--- src/rtl/cnt_pwm_gen.sv ---
// PWM generator slaved to an upstream free-running W-bit up counter.
// Latency: outputs reflect the cnt_in sample from the previous rising edge.
// Backpressure: duty_ready low while a duty waits in the pending slot for the next wrap.
module cnt_pwm_gen #(
  parameter int W   = 4,
  parameter int PCW = 8
) (
  input  logic           clk,
  input  logic           rst_n,
  input  logic [W-1:0]   cnt_in,
  input  logic [W:0]     duty_in,
  input  logic           duty_valid,
  output logic           duty_ready,
  output logic           pwm_out,
  output logic           wrap_tick,
  output logic [PCW-1:0] period_cnt,
  output logic           seq_err
);

  localparam logic [W:0]   DUTY_MAX = (W + 1)'(1) << W;
  localparam logic [W-1:0] CNT_MAX  = {W{1'b1}};

  logic [W-1:0] prev_cnt;
  logic         prev_vld;
  logic [W:0]   pend_duty;
  logic         pend_full;
  logic [W:0]   act_duty;

  logic [W:0]   duty_sat;
  logic         is_adv;
  logic         is_stall;
  logic         is_wrap;
  logic         apply_pend;
  logic         xfer;
  logic [W:0]   eff_duty;

  always_comb begin
    duty_sat   = (duty_in > DUTY_MAX) ? DUTY_MAX : duty_in;
    is_adv     = prev_vld && (cnt_in == prev_cnt + 1'b1);
    is_stall   = prev_vld && (cnt_in == prev_cnt);
    is_wrap    = is_adv && (prev_cnt == CNT_MAX);
    apply_pend = is_wrap && pend_full;
    xfer       = duty_valid && !pend_full;
    // A wrap that swaps in the pending duty must already use it for this sample.
    eff_duty   = apply_pend ? pend_duty : act_duty;
  end

  assign duty_ready = ~pend_full;

  always_ff @(posedge clk or negedge rst_n) begin
    if (!rst_n) begin
      prev_cnt   <= '0;
      prev_vld   <= 1'b0;
      pend_duty  <= '0;
      pend_full  <= 1'b0;
      act_duty   <= '0;
      pwm_out    <= 1'b0;
      wrap_tick  <= 1'b0;
      period_cnt <= '0;
      seq_err    <= 1'b0;
    end else begin
      prev_cnt  <= cnt_in;
      prev_vld  <= 1'b1;
      pwm_out   <= ({1'b0, cnt_in} < eff_duty);
      wrap_tick <= is_wrap;
      if (is_wrap)
        period_cnt <= period_cnt + 1'b1;
      if (prev_vld && !is_adv && !is_stall)
        seq_err <= 1'b1;
      // A transfer needs an empty slot and an apply needs a full one, so they never collide.
      if (apply_pend) begin
        act_duty  <= pend_duty;
        pend_full <= 1'b0;
      end
      if (xfer) begin
        pend_duty <= duty_sat;
        pend_full <= 1'b1;
      end
    end
  end

endmodule

--- config.mk ---
export PLATFORM = ihp-sg13g2
export DESIGN_NAME = cnt_pwm_gen
export DESIGN_NICKNAME = d
export VERILOG_FILES = /design/src/rtl/cnt_pwm_gen.sv
export SDC_FILE = /design/constraint.sdc
export NUM_CORES = 1
export LEC_CHECK = 0
export BUFFER_PORTS_ARGS = -buffer_cell sg13g2_buf_1
export CAP_MARGIN = 20
export CORE_UTILIZATION = 47
export DETAILED_ROUTE_END_ITERATION = 8
export MAX_ROUTING_LAYER = Metal4
export PLACE_DENSITY_LB_ADDON = 0.1
export REMOVE_ABC_BUFFERS = 1
export SLEW_MARGIN = 0
export SYNTH_ARGS = -nofsm -noshare
export SYNTH_HDL_FRONTEND = slang
export SYNTH_SLANG_ARGS = --single-unit
--- constraint.sdc ---
create_clock -name clk -period 1.72 [get_ports clk]
set_input_delay 0.086 -clock clk [delete_from_list [all_inputs] [get_ports clk]]
set_output_delay 0.086 -clock clk [all_outputs]
set_load 0.05 [all_outputs]
==> out/metrics.yaml, run 1 <==
period_minus_slack_ns: 1.30
clockBufferDepth: 2
critPathLaunchType: "register"
postRouteWirelength_mm: 3.52
crit_required_ns: 1.80
yosys.area.top_type: "dfrbpq_1"
cts_inserted_buffers: 5
netlist_instances: 120
skew_ns: 0.00362
synth_most_common_cell: "dfrbpq_1"
tightestPinTransition_ns: 0.299
die_y_um: 106
ys_seq_area_frac: 0.565
clk_pin_slew_ns: 0.05
reg2reg_depth: 6
leakage_nw: 149
worst_slack_ns: 0.419
cts_resized: 0
antenna_found_initial: 0
syn2layout_area_growth_pct: 11.1
cts.hold.buffers_added: 0
insertion_delay_ns: 0.19
hp-class: "in2reg"
core_area_um2: 4770
portBuffers: 23
place_ws_ns: 0.431
synthTopCellsByArea: "dfrbpq_1 (56%), mux2_1 (9.3%), xnor2_1 (5.6%)"
min_path_cells: 1
overflow: 0
rows: 18
htreeDepth: 2
grt_pass1_vias: 984
maxSlewViolCount: 0
r2r_end: "period_cnt[5]"
setup_viol: 0
hold_start: "cnt_in[1]"
crit_path_frequent_cell: "xnor2_1"
synth.distinct_cells: 23
fillers: 251
drive_gt1_frac: 0.0397
combPwrFrac: 0.071
wl_metal4_um: 20
postCtsSetupRepairBufs: 0
grt_usage: 0.0681
fin_nets: 164
synth.top_cell.area_share: 0.565
hold_viol_final: 0
ios: 24
die-width_um: 106
drcViolationCount: 0
ff2ff_setup_slack_ns: 0.42
dr_wl_metal3_mm: 1.70
setup-tns-final_ns: 0
pwr-share-clk: 0.195
grt_pass1_wl_mm: 5.96
gp_congestion: 0.608
drv_fanout: 0
dp_hpwl_mm: 2.82
p_seq_frac: 0.733
critPathSlowestCell: "mux2_1"
p_switching_w: 0.000191
internal-power_w: 0.00102
finalCritPeriodShare: 0.756
rr_startpoint: "prev_cnt[1]"
relSlewSlack: 0.881
clock.fmax_mhz: 769
cp_max_fo: 8
worstSetupPathType: "reg2reg"
first_iter_violations: 26
cap_violations: 0
sw_frac_of_total: 0.158
arrival_ns: 1.38
drtAntennaViolNets: 0
start_util: 0.491
hold-path-endpoint: "prev_cnt[1]"
dieArea_um2: 11200
rsz0062_at_grt: "false"
metal2_length_mm: 1.80
cts_tree: "built"
ys_ff_latch: 27
antennaDiodeCount: 0
drt-vias-per-instance: 5.90
tap_cells: 0
irDropWorstVdd_v: 0.00583
end_kind: "register"
vias: 891
synth_area_um2: 2340
ys_top_cells_by_count: "dfrbpq_1 (27), mux2_1 (12), nand4_1 (9), xnor2_1 (9)"
slowest_delay_ns: 0.23
syn_avg_cell_area_um2: 19.5
fin_util: 0.546
root_buffer: "buf_4"
clkSinkCount: 27
path_cells: "xnor2_1, mux2_1, a221oi_1, buf_1, nand4_1, xnor2_1"
synth_ff_type: "dfrbpq_1"
wl_per_cell_um: 23.3
grt_max_degree: 9
power.total_w: 0.00121
status: "finished, final reports clean"
yosys_warnings: 1
dr.pass1.iters: 4
power_per_cell_area_nw_per_um2: 464
## critical path: cells and delay by family (launching register included)
family	cells	cell delay (ns)
buf+inv	1	0.19
compound gates	1	0.12
xor+xnor	2	0.27
simple gates	1	0.16
flops	1	0.21
mux	1	0.23
## through the flow
step           std cells  area, um^2  hold slack, ns
2_1_floorplan        118        2330           0.118
3_3_place_gp         145        2520           0.233
3_5_place_dp         145        2520           0.228
4_1_cts              151        2600          0.0264
5_1_grt              151        2600          0.0237
6_report             151        2600          0.0327
## cell usage in the layout (no fill, tap or decap), types with 4 or more instances in the layout
| master | count |
|---|---|
| dfrbpq_1 | 27 |
| buf_1 | 26 |
| mux2_1 | 12 |
| xnor2_1 | 9 |
| nand4_1 | 9 |
| inv_1 | 7 |
| nand2b_1 | 7 |
| nor2b_1 | 7 |
| o21ai_1 | 6 |
| and2_1 | 5 |
| nand2_1 | 5 |
| nor2_1 | 5 |
| a21oi_1 | 5 |
| buf_4 | 5 |
| nand3_1 | 4 |
## how the worst max path moves through the flow
stage / endpoint / slack [ns] / startpoint
after floorplan: period_cnt[5] / 0.48 / prev_cnt[0]
after global placement: period_cnt[7] / 0.47 / cnt_in[1]
after detailed placement: period_cnt[3] / 0.43 / prev_cnt[1]
after CTS: period_cnt[3] / 0.42 / prev_cnt[1]
after global routing: period_cnt[5] / 0.30 / prev_cnt[1]
final: period_cnt[5] / 0.42 / prev_cnt[1]
## logic make-up after synthesis
group / after synthesis / synth area share
AO/OA/AOI/OAI: 13 / 0.0542
buffers and inverters: 8 / 0.0209
multiplexers: 12 / 0.0930
flip-flops: 27 / 0.565
AND/OR/NAND/NOR: 48 / 0.196
other: 1 / 0.00310
XOR/XNOR: 11 / 0.0682
## metal layers
layer	global-route usage	share of wire
Metal5	-	0
Metal4	0	0.0057
Metal3	0.0798	0.48
Metal2	0.120	0.51
## sequential cells by signal (all words and copies together), names as in the netlist, 4 cells and up
| register | flops |
|---|---|
| period_cnt | 8 |
| act_duty | 5 |
| pend_duty | 5 |
| prev_cnt | 4 |
## cell type report
cell class                      count  area [um^2]  share of cell area
Inverter                            6         32.7              0.0126
Clock inverter                      1         5.44             0.00209
Sequential cell                    27         1320               0.508
Clock buffer                        5         72.6              0.0279
Tie cell                            1         7.26             0.00279
Multi-Input combinational cell     84          963               0.370
Timing Repair Buffer               27          198              0.0760
## power groups by stage
stage                     Combinational [W]  Clock (W)  Sequential (W)
after floorplan                   0.0000451          0        0.000904
after global placement            0.0000853          0        0.000896
after detailed placement          0.0000866          0        0.000897
after CTS                         0.0000871   0.000242        0.000886
after global routing              0.0000952   0.000266        0.000888
final                             0.0000860   0.000236        0.000886
Note: power is estimated with default switching activity, not from simulation.
==> inputs of run 2 (changes only) <==
ABC_AREA = 1   (was default)
clock period = 1.08 ns   (was 1.72 ns; I/O delays follow)
==> out/metrics.yaml, run 2 <==
grt_pass1_wl_mm: 6.54  # was 5.96 mm
largest_reg_flops: 8  # unchanged
arrival_ns: 1.48  # was 1.38 ns
synth.distinct_cells: 19  # was 23
tap_cells: 0  # unchanged
yosys.area_share.simple: 0.245  # was 0.196
path_buf_inv: 1  # unchanged
synth_most_common_cell: "nand2_1"  # was dfrbpq_1
start_util: 0.507  # was 0.491
root_buffer: "buf_2"  # was buf_4
status: "complete, but fails checks"  # was finished, final reports clean
top_register: "period_cnt"  # unchanged
antenna_found_initial: 0  # unchanged
ys_seq_area_frac: 0.596  # was 0.565
grt_pass1_vias: 1137  # was 984
hold_viol_final: 0  # unchanged
yosys.area.top_type: "dfrbpq_1"  # unchanged
relSlewSlack: 0.906  # was 0.881
startpoint: "prev_cnt[3]"  # was prev_cnt[1]
wl_per_cell_um: 18.6  # was 23.3 um
clockBufferDepth: 2  # unchanged
postRouteWirelength_mm: 3.93  # was 3.52 mm
ff2ff_setup_slack_ns: -0.29  # was 0.42 ns
clock.fmax_mhz: 730  # was 769 MHz
drive_gt1_frac: 0.180  # was 0.0397
dp_hpwl_mm: 2.91  # was 2.82 mm
mostFrequentLayoutCell: "buf_1"  # was dfrbpq_1
maxSlewViolCount: 0  # unchanged
reg2reg_depth: 13  # was 6
hold-path-endpoint: "pend_full"  # was prev_cnt[1]
synth.top_cell.area_share: 0.596  # was 0.565
cts_tree: "built"  # unchanged
cts_inserted_buffers: 5  # unchanged
leakage_nw: 106  # was 149 nW
fin_nets: 224  # was 164
first_iter_violations: 39  # was 26
violations: "setup timing"
yosys_warnings: 1  # unchanged
reg_top3: "period_cnt x8, act_duty x5, pend_duty x5"  # unchanged
slowest_delay_ns: 0.21  # was 0.23 ns
finalCritPeriodShare: 1.27  # was 0.756
syn2layout_area_growth_pct: 31.1  # was 11.1%
cp_max_fo: 4  # was 8
end_kind: "register"  # unchanged
worst_slack_ns: -0.290  # was 0.419 ns
critPathSlowestCell: "dfrbpq_1"  # was mux2_1
die-width_um: 104  # was 106 um
place_inst: 191  # was 145
power.total_w: 0.00206  # was 0.00121 W
tightestPinTransition_ns: 0.235  # was 0.299 ns
synthTopCellsByArea: "dfrbpq_1 (60%), nand2_1 (11%), inv_1 (4.7%)"  # was dfrbpq_1 (56%), mux2_1 (9.3%), xnor2_1 (5.6%)
drt-vias-per-instance: 5.11  # was 5.90
rsz0062_at_grt: "true"  # was false
grt_usage: 0.0789  # was 0.0681
die_y_um: 104  # was 106 um
final_cells: 211  # was 151
clk_pin_slew_ns: 0.07  # was 0.05 ns
dieArea_um2: 10800  # was 11200 um^2
rr_startpoint: "prev_cnt[3]"  # was prev_cnt[1]
synth_area_um2: 2220  # was 2340 um^2
ios: 24  # unchanged
r2r_end: "pwm_out"  # was period_cnt[5]
synth_ff_type: "dfrbpq_1"  # unchanged
critPathLaunchType: "register"  # unchanged
gp_congestion: 0.585  # was 0.608
core_area_um2: 4380  # was 4770 um^2
drv_fanout: 0  # unchanged
worstSetupPathType: "reg2reg"  # unchanged
ys_ff_latch: 27  # unchanged
syn_avg_cell_area_um2: 16.6  # was 19.5 um^2
min_path_cells: 3  # was 1
path_cells: "xnor2_1, nand2_1, nand2_2, nor2_2, nor2_2, nand3_1, nor2_2, buf_1, nand2_2, o21ai_1, nand2_1, a21oi_2, nand2_2"  # was xnor2_1, mux2_1, a221oi_1, buf_1, nand4_1, xnor2_1
period_minus_slack_ns: 1.37  # was 1.30 ns
place_ws_ns: -0.241  # was 0.431 ns
setup_viol: 15  # was 0
insertion_delay_ns: 0.22  # was 0.19 ns
ys_top_cells_by_count: "nand2_1 (33), dfrbpq_1 (27), inv_1 (19)"  # was dfrbpq_1 (27), mux2_1 (12), nand4_1 (9), xnor2_1 (9)
skew_ns: 0.00206  # was 0.00362 ns
antennaDiodeCount: 0  # unchanged
crit_required_ns: 1.19  # was 1.80 ns
synth_xor_area_frac: 0.0523  # was 0.0682
dr.pass1.iters: 4  # unchanged
hold_ws_ns: 0.0194  # was 0.0327 ns
clkSinkCount: 27  # unchanged
cap_violations: 0  # unchanged
overflow: 0  # unchanged
portBuffers: 23  # unchanged
netlist_instances: 134  # was 120
layout_common_cells: "buf_1 (56), nand2_1 (26), dfrbpq_1 (25), inv_1 (19), buf_2 (13)"  # was dfrbpq_1 (27), buf_1 (26), mux2_1 (12), xnor2_1 (9), nand4_1 (9)
synth_comb_area_leader: "simple AND/OR/NAND/NOR gates"  # unchanged
irDropWorstVdd_v: 0.00518  # was 0.00583 V
drtAntennaViolNets: 0  # unchanged
cp_top_family: "simple AND/OR/NAND/NOR gates"  # was XOR/XNOR gates
vias: 1079  # was 891
grt_max_degree: 9  # unchanged
htreeDepth: 2  # unchanged
drcViolationCount: 0  # unchanged
power_per_cell_area_nw_per_um2: 708  # was 464 nW/um^2
hold_start: "duty_valid"  # was cnt_in[1]
rows: 17  # was 18
synthMuxAreaShare: 0  # was 0.0930
hp-class: "in2reg"  # unchanged
synth_compound_area_frac: 0.0490  # was 0.0542
## run 2: cell count changes after synthesis, sizes merged, moves of 5 or more
cell and delta:
nand3 +6, inv +15, nand2 +33, nand2b -5
mux2 -12, and2 -5, nand4 -7
## run 2: layout make-up
cell class / instances / area, um^2
Fill cell: 228 / 1470
Sequential cell: 27 / 1330
Multi-Input combinational cell: 85 / 804
Timing Repair Buffer: 71 / 601
Inverter: 21 / 123
Clock buffer: 5 / 45.4
Tie cell: 1 / 7.26
Clock inverter: 1 / 5.44
## run 2: stage by stage
step	area, um^2	utilization	setup TNS, ns
global route	2910	0.665	-4.69
detailed placement	2640	0.603	-1.73
floorplan	2220	-	-0.787
finish	2910	0.665	-2.50
CTS	2860	0.652	-2.29
global placement	2640	0.603	-1.07
## run 2: worst max-delay path by stage
stage,end,slack (ns),depth (start not counted)
after floorplan,period_cnt[5],-0.22,11
after global placement,pwm_out,-0.19,12
after detailed placement,pwm_out,-0.24,13
after CTS,pwm_out,-0.25,12
after global routing,pwm_out,-0.44,13
final,pwm_out,-0.29,13
## run 2: power by group
group          switching [W]  internal, W  total [W]
combinational       0.000166     0.000110   0.000276
sequential         0.0000304      0.00146    0.00149
clock               0.000203    0.0000960   0.000299
total               0.000399      0.00166    0.00206
## run 2: timing repair
item | 4_1_cts | 5_1_grt
endpoints found under the setup margin | 15 | 17
endpoints found under the hold margin | 5 | 1
gates resized for setup | 10 | 12
hold buffers | 5 | 1
setup buffers | 6 | 7
pin swaps | 6 | 10
## run 2: kinds of logic after synthesis
kind of cell              count (synthesis)
AOI/OAI and AO/OA                        12
xor gates and xnor gates                  8
buffers and inverters                    21
DFF                                      27
other                                     1
and+or+nand+nor                          65
## run 2: tightest hold or removal path: cells and delay by family
kind | cells | cell delay, ns
buffers and inverters | 2 | 0.09
AOI/OAI and AO/OA | 1 | 0.06
## run 2: layer usage
layer	vias to the layer above	part of all wire	track usage	wire length, um
Metal1	593	-	-	-
Metal2	465	0.53	0.142	2100
Metal3	21	0.44	0.0903	1750
Metal4	0	0.023	0.000911	90
Metal5	-	0	-	0
==> inputs of run 3 (changes only) <==
CAP_MARGIN = 15   (was 20)
PLACE_DENSITY = 0.75   (was default)
PLACE_DENSITY_LB_ADDON = default   (was 0.1)
==> out/metrics.yaml, run 3 (synthesized netlist as in run 2, its figures left out) <==
status: "complete, but fails checks"  # unchanged
violations: "setup timing"  # unchanged
largest_reg_flops: 8  # unchanged
insertion_delay_ns: 0.21  # was 0.22 ns
gp_congestion: 0.581  # was 0.585
path_cells: "inv_1, nand2_2, nand2_2, nand2_1, nand3_1, nor2_2, nand3_1, nor2_2, nand2_2, buf_1, nand2_2, nand2b_1, nand2_1, a21oi_1, nand2_1"  # was xnor2_1, nand2_1, nand2_2, nor2_2, nor2_2, nand3_1, nor2_2, buf_1, nand2_2, o21ai_1, nand2_1, a21oi_2, nand2_2
ff_latch_area_um2: 1320  # was 1330 um^2
setup_viol: 16  # was 15
clkSinkCount: 27  # unchanged
leakage_nw: 109  # was 106 nW
cts_inserted_buffers: 5  # unchanged
rsz0062_at_grt: "true"  # unchanged
irDropWorstVdd_v: 0.00617  # was 0.00518 V
first_iter_violations: 83  # was 39
drtAntennaViolNets: 0  # unchanged
clockBufferDepth: 2  # unchanged
drive_gt1_frac: 0.153  # was 0.180
wl_per_cell_um: 19.3  # was 18.6 um
grt_pass1_wl_mm: 6.64  # was 6.54 mm
relSlewSlack: 0.909  # was 0.906
portBuffers: 23  # unchanged
path_buf_inv: 2  # was 1
worstSetupPathType: "reg2reg"  # unchanged
final_cells: 203  # was 211
antennaDiodeCount: 0  # unchanged
multi_input_area_um2: 797  # was 804 um^2
start_util: 0.507  # unchanged
die-width_um: 104  # unchanged
clk_pin_slew_ns: 0.08  # was 0.07 ns
place_inst: 188  # was 191
htreeDepth: 2  # unchanged
dr.pass1.iters: 4  # unchanged
cts_tree: "built"  # unchanged
cap_violations: 0  # unchanged
crit_required_ns: 1.18  # was 1.19 ns
dr_wl_metal3_mm: 1.56  # was 1.75 mm
dieArea_um2: 10800  # unchanged
hp-class: "in2reg"  # unchanged
dp_hpwl_mm: 3.06  # was 2.91 mm
vias: 1082  # was 1079
core_area_um2: 4380  # unchanged
clock.fmax_mhz: 747  # was 730 MHz
tap_cells: 0  # unchanged
cp_max_fo: 5  # was 4
fillers: 240  # was 228
top_register: "period_cnt"  # unchanged
maxSlewViolCount: 0  # unchanged
finalCritPeriodShare: 1.24  # was 1.27
grt_pass1_vias: 1147  # was 1137
cp_top_family: "simple AND/OR/NAND/NOR gates"  # unchanged
fin_nets: 216  # was 224
arrival_ns: 1.44  # was 1.48 ns
layout_common_cells: "buf_1 (53), nand2_1 (28), dfrbpq_1 (26), inv_1 (20)"  # was buf_1 (56), nand2_1 (26), dfrbpq_1 (25), inv_1 (19), buf_2 (13)
tightestPinTransition_ns: 0.228  # was 0.235 ns
mostFrequentLayoutCell: "buf_1"  # unchanged
grt_usage: 0.0786  # was 0.0789
die_y_um: 104  # unchanged
end_kind: "register"  # unchanged
syn2layout_area_growth_pct: 27.2  # was 31.1%
ios: 24  # unchanged
rows: 17  # unchanged
metal2_length_mm: 2.28  # was 2.10 mm
slowest_delay_ns: 0.21  # about the same
reg_top3: "period_cnt x8, act_duty x5, pend_duty x5"  # unchanged
place_ws_ns: -0.244  # was -0.241 ns
drv_fanout: 0  # unchanged
power.total_w: 0.00205  # was 0.00206 W
power_per_cell_area_nw_per_um2: 724  # was 708 nW/um^2
grt_max_degree: 9  # unchanged
hold_viol_final: 0  # unchanged
period_minus_slack_ns: 1.34  # was 1.37 ns
wl_metal4_um: 80  # was 90 um
worst_slack_ns: -0.259  # was -0.290 ns
drt-vias-per-instance: 5.33  # was 5.11
critPathLaunchType: "register"  # unchanged
critPathSlowestCell: "dfrbpq_1"  # unchanged
root_buffer: "buf_2"  # unchanged
overflow: 0  # unchanged
postRouteWirelength_mm: 3.92  # was 3.93 mm
crit_path_frequent_cell: "nand2_2"
drcViolationCount: 0  # unchanged
skew_ns: 0.00839  # was 0.00206 ns
antenna_found_initial: 0  # unchanged
## run 3: cell types whose count changed in the layout (fill, tap and decap cells not counted)
| cell | delta |
|---|---|
| inv_2 | -1 |
| dfrbpq_2 | -1 |
| dfrbpq_1 | +1 |
| buf_1 | -3 |
| nand2_1 | +2 |
| buf_4 | +1 |
| nand2_2 | -2 |
| dlygate4sd3_1 | -2 |
| buf_2 | -4 |
| inv_1 | +1 |
## run 3: final cells by class
class	count	area share
clock buffer	5	0.0161
clock inverter	1	0.00193
inverter	21	0.0430
multi-input combinational	85	0.282
sequential	27	0.469
tie	1	0.00257
timing repair buffer	63	0.186
## run 3: final timing paths
kind	startpoint	end	slack, ns	depth (start not counted)
hold reg to reg	seq_err	seq_err	0.30	1
max in group asynchronous	rst_n	period_cnt[6]	0.65	3
hold / removal	duty_in[1]	pend_duty[1]	0.007	3
setup reg to reg	prev_cnt[1]	pwm_out	-0.26	15
setup / recovery	prev_cnt[1]	pwm_out	-0.26	15
min in group asynchronous	rst_n	act_duty[1]	0.18	1
## run 3: per-layer routing
layer,up-vias,global-route usage,part of all wire
Metal4,0,0,0.020
Metal1,579,-,-
Metal5,-,-,0
Metal2,483,0.159,0.58
Metal3,20,0.0774,0.40
## run 3: worst register-to-register path: cells and delay by family (launching register included)
family	cells	stage delay, ns
simple gates	12	0.86
buf+inv	2	0.13
compound gates	1	0.04
flops	1	0.21
## run 3: what timing repair did
| item | in CTS | in global routing |
|---|---|---|
| hold buffers | 3 | 1 |
| gates resized for setup | 6 | 4 |
| endpoints found under the setup margin | 15 | 17 |
| endpoints found under the hold margin | 3 | 1 |
| pin swaps | 3 | 3 |
| setup buffers | 5 | 1 |
## run 3: per-stage QoR
stage	area [um^2]	utilization	setup TNS, ns	hold WS (ns)
global placement	2640	0.603	-0.877	0.166
global route	2830	0.645	-4.49	0.000265
detailed placement	2640	0.603	-1.76	0.167
CTS	2790	0.637	-2.11	0.00365
finish	2830	0.645	-2.35	0.00705
floorplan	2220	-	-0.787	0.0862
## run 3: report_power, final
part,switching [W],total [W],internal (W)
logic,0.000163,0.000265,0.000102
clock network,0.000200,0.000296,0.0000962
registers,0.0000300,0.00149,0.00146
total,0.000393,0.00205,0.00165
